File: config.mk
export PLATFORM = asap7
export DESIGN_NAME = call_ret_sequencer
export DESIGN_NICKNAME = d
export VERILOG_FILES = /design/src/rtl/soc_pkg.sv /design/src/rtl/ras_regfile.sv /design/src/rtl/call_ret_sequencer.sv
export SDC_FILE = /design/constraint.sdc
export NUM_CORES = 1
export LEC_CHECK = 0
export BUFFER_PORTS_ARGS = -buffer_cell BUFx2_ASAP7_75t_R
export CORE_ASPECT_RATIO = 0.6
export CORE_MARGIN = 0.75
export CORE_UTILIZATION = 45
export CORNER = BC
export CTS_BUF_LIST = BUFx8_ASAP7_75t_R
export CTS_CLUSTER_SIZE = 12
export DETAILED_ROUTE_END_ITERATION = 8
export PLACE_DENSITY = 0.71
export SLEW_MARGIN = 30
export SYNTH_ARGS = -nofsm -noshare
export SYNTH_HDL_FRONTEND = slang
export SYNTH_SLANG_ARGS = --single-unit
export TNS_END_PERCENT = 50
File: constraint.sdc
# times in ps, capacitances in fF
create_clock -name clk -period 290 [get_ports clk]
set_input_delay 43.5 -clock clk [delete_from_list [all_inputs] [get_ports clk]]
set_output_delay 43.5 -clock clk [all_outputs]
set_load 1 [all_outputs]
File: src/rtl/soc_pkg.sv
// Shared definitions for the call/return path.
// Contents:
//   ADDR_W      return-address / stack data width
//   DEPTH       return-address buffer entries (power of two)
//   PTR_W       log2(DEPTH)
//   INITIAL_SP  stack pointer value the stack controller starts from
//   seq_state_e sequencer FSM states
package soc_pkg;

    localparam int unsigned ADDR_W = 19;
    localparam int unsigned DEPTH  = 16;
    localparam int unsigned PTR_W  = 4;

    localparam logic [ADDR_W-1:0] INITIAL_SP = 19'h1FFFF;

    typedef enum logic [0:0] {
        S_IDLE,
        S_RESP
    } seq_state_e;

endpackage

File: src/rtl/ras_regfile.sv
// Return-address storage: DEPTH x ADDR_W, one synchronous write port and one
// asynchronous read port. Storage is not reset; the valid-entry count kept by
// the sequencer decides which entries are meaningful.
// Ports:
//   clk    system clock
//   we     write enable
//   waddr  write index
//   wdata  write data
//   raddr  read index
//   rdata  read data (combinational)
module ras_regfile #(
    parameter int unsigned ADDR_W = 19,
    parameter int unsigned DEPTH  = 16,
    parameter int unsigned PTR_W  = 4
) (
    input  logic              clk,
    input  logic              we,
    input  logic [PTR_W-1:0]  waddr,
    input  logic [ADDR_W-1:0] wdata,
    input  logic [PTR_W-1:0]  raddr,
    output logic [ADDR_W-1:0] rdata
);

    logic [ADDR_W-1:0] mem [DEPTH];

    always_ff @(posedge clk) begin
        if (we) begin
            mem[waddr] <= wdata;
        end
    end

    assign rdata = mem[raddr];

endmodule

File: src/rtl/call_ret_sequencer.sv
// Call/return sequencer sitting between decode and the stack controller.
// Accepts CALL/RET requests over valid/ready, keeps a circular LIFO of return
// addresses, emits one-cycle call/ret pulses that step the stack controller's
// SP, and hands the popped address to fetch through a registered response.
// Ports:
//   clk, rst_n               clock, async active-low reset
//   req_valid/req_ready      request handshake
//   req_call/req_ret         request kind (both set: request is dropped)
//   req_addr                 return address pushed on CALL
//   flush                    empties the buffer, cancels a pending response
//   rsp_valid/rsp_ready      response handshake
//   rsp_addr/rsp_miss        popped address, or miss on empty buffer
//   call/ret                 one-cycle SP step pulses
//   depth_cnt                valid entries, 0..DEPTH
//   ovf                      sticky: a push overwrote the oldest entry
module call_ret_sequencer
    import soc_pkg::*;
#(
    parameter int unsigned ADDR_W = soc_pkg::ADDR_W,
    parameter int unsigned DEPTH  = soc_pkg::DEPTH,
    parameter int unsigned PTR_W  = soc_pkg::PTR_W
) (
    input  logic              clk,
    input  logic              rst_n,
    input  logic              req_valid,
    output logic              req_ready,
    input  logic              req_call,
    input  logic              req_ret,
    input  logic [ADDR_W-1:0] req_addr,
    input  logic              flush,
    output logic              rsp_valid,
    input  logic              rsp_ready,
    output logic [ADDR_W-1:0] rsp_addr,
    output logic              rsp_miss,
    output logic              call,
    output logic              ret,
    output logic [PTR_W:0]    depth_cnt,
    output logic              ovf
);

    localparam logic [PTR_W:0]   FULL_CNT = (PTR_W + 1)'(DEPTH);
    localparam logic [PTR_W-1:0] PTR_ONE  = PTR_W'(1);
    localparam logic [PTR_W:0]   CNT_ONE  = (PTR_W + 1)'(1);

    seq_state_e        state_q, state_d;
    logic [PTR_W-1:0]  wr_ptr_q, wr_ptr_d;
    logic [PTR_W:0]    depth_q, depth_d;
    logic              ovf_q, ovf_d;
    logic              call_q, call_d;
    logic              ret_q, ret_d;
    logic [ADDR_W-1:0] rsp_addr_q, rsp_addr_d;
    logic              rsp_miss_q, rsp_miss_d;

    logic              accept;
    logic              do_call;
    logic              do_ret;
    logic [PTR_W-1:0]  rd_ptr;
    logic [ADDR_W-1:0] rd_data;

    assign req_ready = (state_q == S_IDLE) && !flush;
    assign accept    = req_valid && req_ready;
    // Simultaneous call+ret is accepted but acts on nothing.
    assign do_call   = accept && req_call && !req_ret;
    assign do_ret    = accept && req_ret && !req_call;
    // Top of stack sits just below the write pointer.
    assign rd_ptr    = wr_ptr_q - PTR_ONE;

    ras_regfile #(
        .ADDR_W (ADDR_W),
        .DEPTH  (DEPTH),
        .PTR_W  (PTR_W)
    ) u_regfile (
        .clk    (clk),
        .we     (do_call),
        .waddr  (wr_ptr_q),
        .wdata  (req_addr),
        .raddr  (rd_ptr),
        .rdata  (rd_data)
    );

    always_comb begin
        state_d    = state_q;
        wr_ptr_d   = wr_ptr_q;
        depth_d    = depth_q;
        ovf_d      = ovf_q;
        call_d     = 1'b0;
        ret_d      = 1'b0;
        rsp_addr_d = rsp_addr_q;
        rsp_miss_d = rsp_miss_q;

        if (flush) begin
            wr_ptr_d = '0;
            depth_d  = '0;
            state_d  = S_IDLE;
        end else begin
            unique case (state_q)
                S_IDLE: begin
                    if (do_call) begin
                        wr_ptr_d = wr_ptr_q + PTR_ONE;
                        call_d   = 1'b1;
                        // Full buffer: the push wraps onto the oldest entry.
                        if (depth_q == FULL_CNT) begin
                            ovf_d = 1'b1;
                        end else begin
                            depth_d = depth_q + CNT_ONE;
                        end
                    end else if (do_ret) begin
                        state_d = S_RESP;
                        if (depth_q != '0) begin
                            wr_ptr_d   = rd_ptr;
                            depth_d    = depth_q - CNT_ONE;
                            rsp_addr_d = rd_data;
                            rsp_miss_d = 1'b0;
                            ret_d      = 1'b1;
                        end else begin
                            rsp_addr_d = '0;
                            rsp_miss_d = 1'b1;
                        end
                    end
                end
                S_RESP: begin
                    if (rsp_ready) begin
                        state_d = S_IDLE;
                    end
                end
                default: state_d = S_IDLE;
            endcase
        end
    end

    always_ff @(posedge clk or negedge rst_n) begin
        if (!rst_n) begin
            state_q    <= S_IDLE;
            wr_ptr_q   <= '0;
            depth_q    <= '0;
            ovf_q      <= 1'b0;
            call_q     <= 1'b0;
            ret_q      <= 1'b0;
            rsp_addr_q <= '0;
            rsp_miss_q <= 1'b0;
        end else begin
            state_q    <= state_d;
            wr_ptr_q   <= wr_ptr_d;
            depth_q    <= depth_d;
            ovf_q      <= ovf_d;
            call_q     <= call_d;
            ret_q      <= ret_d;
            rsp_addr_q <= rsp_addr_d;
            rsp_miss_q <= rsp_miss_d;
        end
    end

    assign rsp_valid = (state_q == S_RESP);
    assign rsp_addr  = rsp_addr_q;
    assign rsp_miss  = rsp_miss_q;
    assign call      = call_q;
    assign ret       = ret_q;
    assign depth_cnt = depth_q;
    assign ovf       = ovf_q;

endmodule

==> results of run 1 <==
==> final cells by class <==
cell class              count  area [sq um]  share of cell area, %
tie cells                  33         1.443                 0.5988
flip-flops and latches    337         101.2                  41.96
clock inverters            26         1.210                 0.5020
inverters                 196         8.631                  3.580
well taps                 161         4.695                  1.947
multi-input cells        1103         106.5                  44.19
clock buffers              40         6.998                  2.903
repair buffers            114         10.41                  4.318
==> final timing paths <==
check                                     from                  end  slack [ps]  cells after the start
max in group asynchronous                rst_n                 call         238                      2
setup reg to reg                   wr_ptr_q[1]          rsp_addr[4]          31                      7
hold / removal                           flush          wr_ptr_q[3]           3                      3
setup / recovery                   wr_ptr_q[1]          rsp_addr[4]          31                      7
min in group asynchronous                rst_n         depth_cnt[2]          12                      2
hold reg to reg            u_regfile.mem[5][4]  u_regfile.mem[5][4]          35                      1
==> synthesized netlist by cell type (25+ instances only) <==
library cell,instances
NOR2x1,157
DFFASRHQNx1,33
INVx1,194
NAND2x1,292
OA211x2,152
DFFHQNx1,304
OA21x2,100
BUFx2,130
AO21x1,197
OR3x1,78
OAI21x1,39
AND4x1,25
==> cells by family after synthesis <==
logic type | count (synthesis) | share of synthesized area, %
DFF | 337 | 43.86
adders and majority gates | 2 | 0.1770
AOI/OAI and AO/OA | 515 | 23.20
and+or+nand+nor | 579 | 22.33
buffers and inverters | 369 | 9.932
other | 1 | 0.01897
xor gates and xnor gates | 7 | 0.4868
==> critical path, delay by kind of cell, from the launching register on <==
kind                   cells  cell delay (ps)
flip-flops                 1               54
AND/OR/NAND/NOR            2               32
buffers and inverters      2               60
AO/OA/AOI/OAI              3               73
==> stage by stage <==
| stage | setup slack [ps] | hold WS, ps | total power [mW] |
|---|---|---|---|
| 2_1_floorplan | 43.40 | 26.60 | 2.880 |
| 3_3_place_gp | 39.00 | 34.71 | 3.022 |
| 3_5_place_dp | 36.34 | 35.05 | 3.032 |
| 4_1_cts | 42.67 | 0.7833 | 4.251 |
| 5_1_grt | 27.94 | 1.706 | 4.355 |
| 6_report | 30.97 | 3.464 | 4.245 |
==> repair_timing <==
| item | in CTS | in global routing |
|---|---|---|
| endpoints found under the hold margin | 2 | 1 |
| hold buffers | 2 | 1 |
| setup buffers | 0 | 0 |
==> metal layers <==
layer  track usage [%]  share of wire (%)  up-vias
M6                   0                  0        0
M2               26.71                 42     8754
M1                   -                  -     5965
M3               18.52                 43      988
M7                   0                  0        -
M5               1.639                2.2        0
M4               2.565                 12       99
==> state kept, by name (all words and copies together) (netlist names) <==
name	cells
rsp_miss	1
rsp_valid	1
ovf	1
rsp_addr	19
wr_ptr_q	4
u_regfile.mem	304
call	1
ret	1
depth_cnt	5
==> power by group <==
part	internal, mW	switching (mW)
sequential	2.02	0.118
combinational	0.420	0.426
clock	0.644	0.621
total	3.08	1.17
==> reports/results.txt, run 1 <==
Yosys top cell area share -> 38.44%
M4 WL -> 598 microns
Non-Filler Instances -> 2010
GRT Residual Overflow -> 0
worst-skew pair later-pin latency -> 63 ps
fin crit share -> 89.32%
Syn Inst Count -> 1810
CP Launch Type -> flop
RSZ-0062 raised after global routing -> no
initial DRC count -> 381
Final Hold Violating Endpoints -> 0
Routed M2 length -> 2.092 mm
number of placed instances, taps included -> 1941
register area share after synthesis -> 43.86%
Pleak -> 162.5 nW
relative slew slack -> 53.14%
DRT Pass-1 Iters -> 4
Nets -> 1849
Slowest cell on crit path -> DFFASRHQNx1
M3 routed WL -> 2.151 mm
Sink Count -> 337
H-tree depth -> 2
CTS tree -> built
cells resized by post-CTS repair -> 0
commonest non-fill, non-tap cells in the layout -> DFFHQNx1, NAND2x1, INVx1
Placement Rows -> 64
Max IR drop VDD -> 5.524 mV
synth warn -> 1
Die Span X -> 30.73 microns
mean routed wirelength per cell -> 2.464 microns
post-synth cell types -> 33
WP data arrival -> 317 ps
setup TNS -> 0 ps
Setup-failing EPs final -> 0
Pwr Density -> 17610 mW/mm^2
MaxCap Viol Count -> 0
Syn Std Cell Area -> 230.6 sq um
fill count -> 2449
Worst Tran Pin Value -> 150.0 ps
Synth async-reset ratio -> 9.792%
via count -> 15810
# port buffers -> 55
clock tree buffer depth -> 3
DR DRC count -> 0
Die H -> 19.04 microns
clock period minus worst slack -> 259.0 ps
Clock Skews -> 4.506 ps
crit path capture type -> flop
Via density -> 7.864
outcome -> complete, no violations
die area -> 584.9 sq um
maximum fanout along the worst path -> 43
WP data required -> 348 ps
CP Class -> reg2reg
TritonCTS buffer count -> 36
initial core utilization -> 45.68%
Antenna Cells -> 0
largest net degree at the start of global routing -> 48
Crit path largest cell delay -> 54 ps
Crit path top cell by count -> BUFx6f
Clock transition at path regs -> 13 ps
Yosys top cell by area -> DFFHQNx1
first-pass GRT wire length -> 7.488 mm
gr usage total -> 10.11%
worst hold path class -> in2reg
most common cell after layout, fill and taps aside -> DFFHQNx1
gpl congestion -> 0.5580
crit path cell chain -> BUFx6f -> BUFx6f -> NAND2x1 -> OA211x2 -> OR3x1 -> AO33x2 -> AO21x1
fin. max-slew vios -> 0
Util after Layout -> 47.75%
vias in the first global route -> 13750
hpwl dp -> 3.080 mm
num ports -> 56
fraction of layout instances using a drive strength above 1 -> 24.28%
Finished Cell Area -> 241.1 sq um
Syn Area/Cell -> 0.1274 sq um
dominant cells by area after synthesis -> DFFHQNx1, NAND2x1, OA211x2
Root Driver -> BUFx8
Most used DFF post-synth -> DFFHQNx1
post-route ant nets -> 0
drt total wl -> 4.953 mm
core area -> 504.8 sq um
FMAX -> 3.861 GHz
register bit count reported by yosys -> 337
Area after DPL -> 232.6 sq um
area grow syn2layout -> 4.527%
(Power assumes the default switching activity.)
==> inputs of run 2 (changes only) <==
--- a/config.mk
+++ b/config.mk
@@ -7,7 +7,7 @@
 export LEC_CHECK = 0
 export BUFFER_PORTS_ARGS = -buffer_cell BUFx2_ASAP7_75t_R
 export CORE_ASPECT_RATIO = 0.6
-export CORE_MARGIN = 0.75
+export CORE_MARGIN = 2
 export CORE_UTILIZATION = 45
 export CORNER = BC
 export CTS_BUF_LIST = BUFx8_ASAP7_75t_R
==> reports/results.txt, run 2 (synthesis gave the netlist of run 1 again) <==
Max IR drop VDD -> 4.484 mV (-19%)
WP data arrival -> 326 ps (+10 ps)
clock period minus worst slack -> 278.4 ps (+19.38 ps)
relative slew slack -> 56.54% (+3.4 points)
num ports -> 56 (unchanged)
max reg flops -> 304 (unchanged)
gr usage total -> 7.922% (-2.2 points)
core area -> 503.9 sq um (-0.18%)
vias in the first global route -> 13510 (-1.7%)
CP Launch Type -> flop
Die H -> 21.54 microns (+13%)
area grow syn2layout -> 4.565% (about the same)
Antenna Cells -> 0 (unchanged)
H-tree depth -> 2 (unchanged)
Pwr Density -> 17800 mW/mm^2 (+1.1%)
total power -> 4.293 mW (+1.1%)
TritonCTS buffer count -> 36 (unchanged)
initial DRC count -> 379 (-0.52%)
reg-to-reg setup timing slack -> 12 ps (-19 ps)
mean routed wirelength per cell -> 2.421 microns (-1.8%)
hold_buf cts -> 3 (+1)
Final Hold Violating Endpoints -> 0 (unchanged)
DR DRC count -> 0 (unchanged)
clock tree buffer depth -> 3 (unchanged)
# port buffers -> 55 (unchanged)
final worst setup slack -> 11.59 ps (-19.38 ps)
worst slack at placement -> 12.93 ps (-23.41 ps)
FF-to-FF Start -> rsp_valid
fin. max-slew vios -> 0 (unchanged)
WP data required -> 338 ps (-10 ps)
hold path cells -> 3 (unchanged)
largest net degree at the start of global routing -> 67 (+40%)
worst-skew pair later-pin latency -> 63 ps (about the same)
Setup-failing EPs final -> 0 (unchanged)
post-route ant nets -> 0 (unchanged)
Biggest register -> u_regfile.mem
RSZ-0062 raised after global routing -> no
drt total wl -> 4.849 mm (-2.1%)
crit path capture type -> flop
hpwl dp -> 3.115 mm (+1.1%)
commonest non-fill, non-tap cells in the layout -> DFFHQNx1, NAND2x1, INVx1
fin crit share -> 96.00% (+6.7 points)
Root Driver -> BUFx8
via count -> 15700 (-0.65%)
DRT Pass-1 Iters -> 4 (unchanged)
Placement Rows -> 64 (unchanged)
Post-CTS Setup Repair Bufs -> 0 (unchanged)
Nets -> 1847 (-0.11%)
Clock transition at path regs -> 12 ps (about the same)
Pleak -> 162.9 nW (+0.24%)
CP Class -> reg2reg
cells resized by post-CTS repair -> 0 (unchanged)
Worst Tran Pin Value -> 139.1 ps (-10.89 ps)
worst hold path class -> in2reg
Via density -> 7.840 (-0.30%)
GRT Residual Overflow -> 0 (unchanged)
Clock Skews -> 3.782 ps (-0.7235 ps)
most common cell after layout, fill and taps aside -> DFFHQNx1
fraction of layout instances using a drive strength above 1 -> 24.48% (+0.20 points)
initial core utilization -> 45.77% (+0.085 points)
die area -> 715.6 sq um (+22%)
maximum fanout along the worst path -> 38 (-12%)
FMAX -> 3.592 GHz (-7.0%)
HP Start -> flush
gpl congestion -> 0.5570 (-0.18%)
R2R depth -> 7 (unchanged)
Sink Count -> 337 (unchanged)
MaxCap Viol Count -> 0 (unchanged)
setup TNS -> 0 ps (unchanged)
CTS tree -> built
first-pass GRT wire length -> 7.360 mm (-1.7%)
outcome -> complete, no violations
Hold Path End -> wr_ptr_q[3]
Die Span X -> 33.23 microns (+8.1%)
RR Endpoint -> u_regfile.mem[1][14]
[run 2: changes by cell type in the layout (fill, tap and decap cells not counted), sizes merged]
cell	previous run	this run
BUF	154	156
INV	222	213
[run 2: per-layer routing]
layer / wire, microns / part of all wire [%] / vias to the layer above / global-route usage, %
M1: - / - / 5957 / -
M2: 2103 / 43 / 8717 / 21.19
M3: 2066 / 43 / 932 / 14.07
M4: 564 / 12 / 94 / 2.062
M5: 108 / 2.2 / 4 / 1.332
M6: 6 / 0.12 / 0 / 0
M7: 0 / 0 / - / 0
[run 2: worst max-delay path: stages (launching register included)]
cell and delay (ps):
DFFASRHQNx1 52, INVx3 8, OR5x1 52, INVx2 41, AND4x1 30, BUFx6f 28
NAND2x1 15, OAI21x1 8
[run 2: metrics by stage]
| step | hold slack (ps) | cells | utilization [%] | area (sq um) |
|---|---|---|---|---|
| 3_3_place_gp | 34.81 | 1939 | 46.12 | 232.4 |
| 3_5_place_dp | 35.11 | 1939 | 46.12 | 232.4 |
| 6_report | 4.447 | 2003 | 47.86 | 241.2 |
| 5_1_grt | 2.161 | 2003 | 47.86 | 241.2 |
| 2_1_floorplan | 26.60 | 1842 | - | 232.0 |
| 4_1_cts | 1.340 | 2003 | 47.86 | 241.2 |
[run 2: where the power goes]
part | switching [mW] | internal, mW | total [mW]
clock network | 0.623 | 0.699 | 1.32
logic | 0.415 | 0.421 | 0.836
registers | 0.120 | 2.02 | 2.14
total | 1.16 | 3.14 | 4.29
[run 2: layout make-up]
type / count / area (sq um)
Clock buffer: 44 / 7.698
Clock inverter: 17 / 0.8311
Fill cell: 2448 / 262.7
Inverter: 196 / 8.631
Multi-Input combinational cell: 1103 / 106.5
Sequential cell: 337 / 101.2
Tap cell: 161 / 4.695
Tie cell: 33 / 1.443
Timing Repair Buffer: 112 / 10.18
[run 2: how the worst max path moves through the flow]
stage	from	endpoint	slack, ps	depth (start not counted)
floorplan	rsp_valid	depth_cnt[3]	43	9
global placement	req_call	u_regfile.mem[1][13]	18	8
global route	rsp_valid	u_regfile.mem[1][14]	6	7
finish	rsp_valid	u_regfile.mem[1][14]	12	7
detailed placement	req_call	u_regfile.mem[15][11]	13	8
CTS	rsp_valid	u_regfile.mem[1][14]	22	7
==> inputs of run 3 (changes only) <==
==> constraint.sdc (replaced) <==
# times in ps, capacitances in fF
create_clock -name clk -period 360 [get_ports clk]
set_input_delay 54 -clock clk [delete_from_list [all_inputs] [get_ports clk]]
set_output_delay 54 -clock clk [all_outputs]
set_load 1 [all_outputs]
==> reports/results.txt, run 3 (synthesis gave the netlist of run 1 again) <==
M4 Usage GRT -> 2.184% (+0.12 points)
crit path capture type -> flop
Setup-failing EPs final -> 0 (unchanged)
GRT Residual Overflow -> 0 (unchanged)
Root Driver -> BUFx8
Post-CTS Setup Repair Bufs -> 0 (unchanged)
MaxCap Viol Count -> 0 (unchanged)
drt total wl -> 4.916 mm (+1.4%)
hold_buf cts -> 1 (-2)
gpl congestion -> 0.5583 (+0.23%)
initial core utilization -> 45.77% (unchanged)
CP Launch Type -> flop
commonest non-fill, non-tap cells in the layout -> DFFHQNx1, NAND2x1, INVx1
Clock Skews -> 5.503 ps (+1.721 ps)
clock power share -> 31.3% (+0.5 points)
fin crit share -> 83.55% (-12 points)
Antenna Cells -> 0 (unchanged)
Finished Cell Area -> 239.8 sq um (-0.56%)
Placement Rows -> 64 (unchanged)
setup TNS -> 0 ps (unchanged)
reg-to-reg setup timing slack -> 59 ps (+48 ps)
clock period minus worst slack -> 300.8 ps (+22.36 ps)
initial DRC count -> 370 (-2.4%)
largest net degree at the start of global routing -> 75 (+12%)
H-tree depth -> 2 (unchanged)
Biggest register -> u_regfile.mem
Die H -> 21.54 microns (unchanged)
grt M2 use -> 22.14% (+0.96 points)
fill count -> 2477 (+1.2%)
Net Sw Power -> 0.9416 mW (-19%)
CP delay by family, top -> compound AO/OA/AOI/OAI gates
RSZ-0062 raised after global routing -> no
area grow syn2layout -> 3.983%
FMAX -> 3.325 GHz (-7.4%)
Power Internal -> 2.518 mW (-20%)
Slowest cell on crit path -> DFFASRHQNx1
Sw Ratio -> 27.21% (+0.25 points)
Most Used Layer, Global Route -> M2
hpwl dp -> 3.081 mm (-1.1%)
Sink Count -> 337 (unchanged)
vias in the first global route -> 13460 (-0.41%)
worst-skew pair later-pin latency -> 65 ps (+2 ps)
WP data arrival -> 357 ps (+30 ps)
R2R depth -> 6 (-1)
Crit path depth -> 6 (-1)
num ports -> 56 (unchanged)
Nets -> 1836 (-0.60%)
WP data required -> 416 ps (+78 ps)
die area -> 715.6 sq um (unchanged)
Crit path largest cell delay -> 52 ps (about the same)
fin. max-slew vios -> 0 (unchanged)
via count -> 15520 (-1.2%)
clock tree buffer depth -> 3 (unchanged)
Die Span X -> 33.23 microns (unchanged)
maximum fanout along the worst path -> 74 (+95%)
post-route ant nets -> 0 (unchanged)
# port buffers -> 55 (unchanged)
core area -> 503.9 sq um (unchanged)
Max IR drop VDD -> 3.435 mV (-23%)
Crit path top cell by count -> BUFx6f
relative slew slack -> 47.38% (-9.2 points)
M3 Use GR -> 13.77% (-0.30 points)
Area after DPL -> 230.9 sq um (-0.63%)
DRT Pass-1 Iters -> 4 (unchanged)
first-pass GRT wire length -> 7.450 mm (+1.2%)
outcome -> complete, no violations
cells resized by post-CTS repair -> 0 (unchanged)
Final Hold Violating Endpoints -> 0 (unchanged)
max reg flops -> 304 (unchanged)
Clock transition at path regs -> 13 ps (about the same)
Via density -> 7.777 (-0.81%)
Pleak -> 160.2 nW (-1.6%)
CP Class -> reg2reg
Seq pwr share -> 49.7% (about the same)
Pwr Density -> 14430 mW/mm^2 (-19%)
Worst Tran Pin Value -> 168.4 ps (+29.32 ps)
DR DRC count -> 0 (unchanged)
mean routed wirelength per cell -> 2.463 microns (+1.7%)
TritonCTS buffer count -> 37 (+2.8%)
gr usage total -> 8.066% (+0.14 points)
CP bufs+invs -> 2 (-1)
crit path cell chain -> BUFx6f -> BUFx6f -> OA211x2 -> OR3x1 -> AO33x2 -> AO21x1
worst hold path class -> in2async
CTS tree -> built
Gate power share -> 19.0% (-0.5 points)
most common cell after layout, fill and taps aside -> DFFHQNx1
fraction of layout instances using a drive strength above 1 -> 23.98% (-0.51 points)
run 3: cell count changes in the layout (fill, tap and decap cells not counted):
cell / previous run / this run
BUFx6f: 21 / 11
INVx1: 207 / 211
BUFx2: 58 / 56
INVx3: 2 / 3
INVx4: 1 / 0
INVx5: 0 / 1
run 3: metrics by stage:
stage               instances  power, mW  worst slack (ps)  hold slack, ps  util [%]
floorplan                1842      2.320             104.1           34.03         -
global placement         1929      2.414             68.97           34.80     45.83
detailed placement       1929      2.421             65.28           35.07     45.83
CTS                      1996      3.467             79.34           6.009     47.59
finish                   1996      3.460             59.23           9.745     47.59
global route             1996      3.554             70.85           6.329     47.59
run 3: per-layer routing:
metal	up-vias	wire length (microns)
M1	5938	-
M2	8538	2217
M3	955	2021
M4	92	562
M5	0	114
M6	0	0
M7	-	0
run 3: worst paths after layout:
| path | to | start |
|---|---|---|
| min in group clk | rsp_valid | rsp_ready |
| setup / recovery | rsp_addr[13] | wr_ptr_q[1] |
| setup reg to reg | rsp_addr[13] | wr_ptr_q[1] |
| hold reg to reg | u_regfile.mem[1][12] | u_regfile.mem[1][12] |
| max in group asynchronous | rsp_addr[14] | rst_n |
| hold / removal | rsp_addr[1] | rst_n |
run 3: final cells by class:
type,count,area [sq um],area share [%]
Multi-Input combinational cell,1103,106.5,44.42
Sequential cell,337,101.2,42.18
Inverter,196,8.631,3.599
Timing Repair Buffer,100,8.573,3.575
Clock buffer,44,7.698,3.210
Tap cell,161,4.695,1.958
Tie cell,33,1.443,0.6019
Clock inverter,22,1.094,0.4560
run 3: power groups by stage:
stage / clock network [mW] / logic [mW] / registers, mW
3_3_place_gp: 0 / 0.650 / 1.76
2_1_floorplan: 0 / 0.564 / 1.76
4_1_cts: 1.09 / 0.659 / 1.72
3_5_place_dp: 0 / 0.656 / 1.77
6_report: 1.08 / 0.658 / 1.72
5_1_grt: 1.14 / 0.692 / 1.73
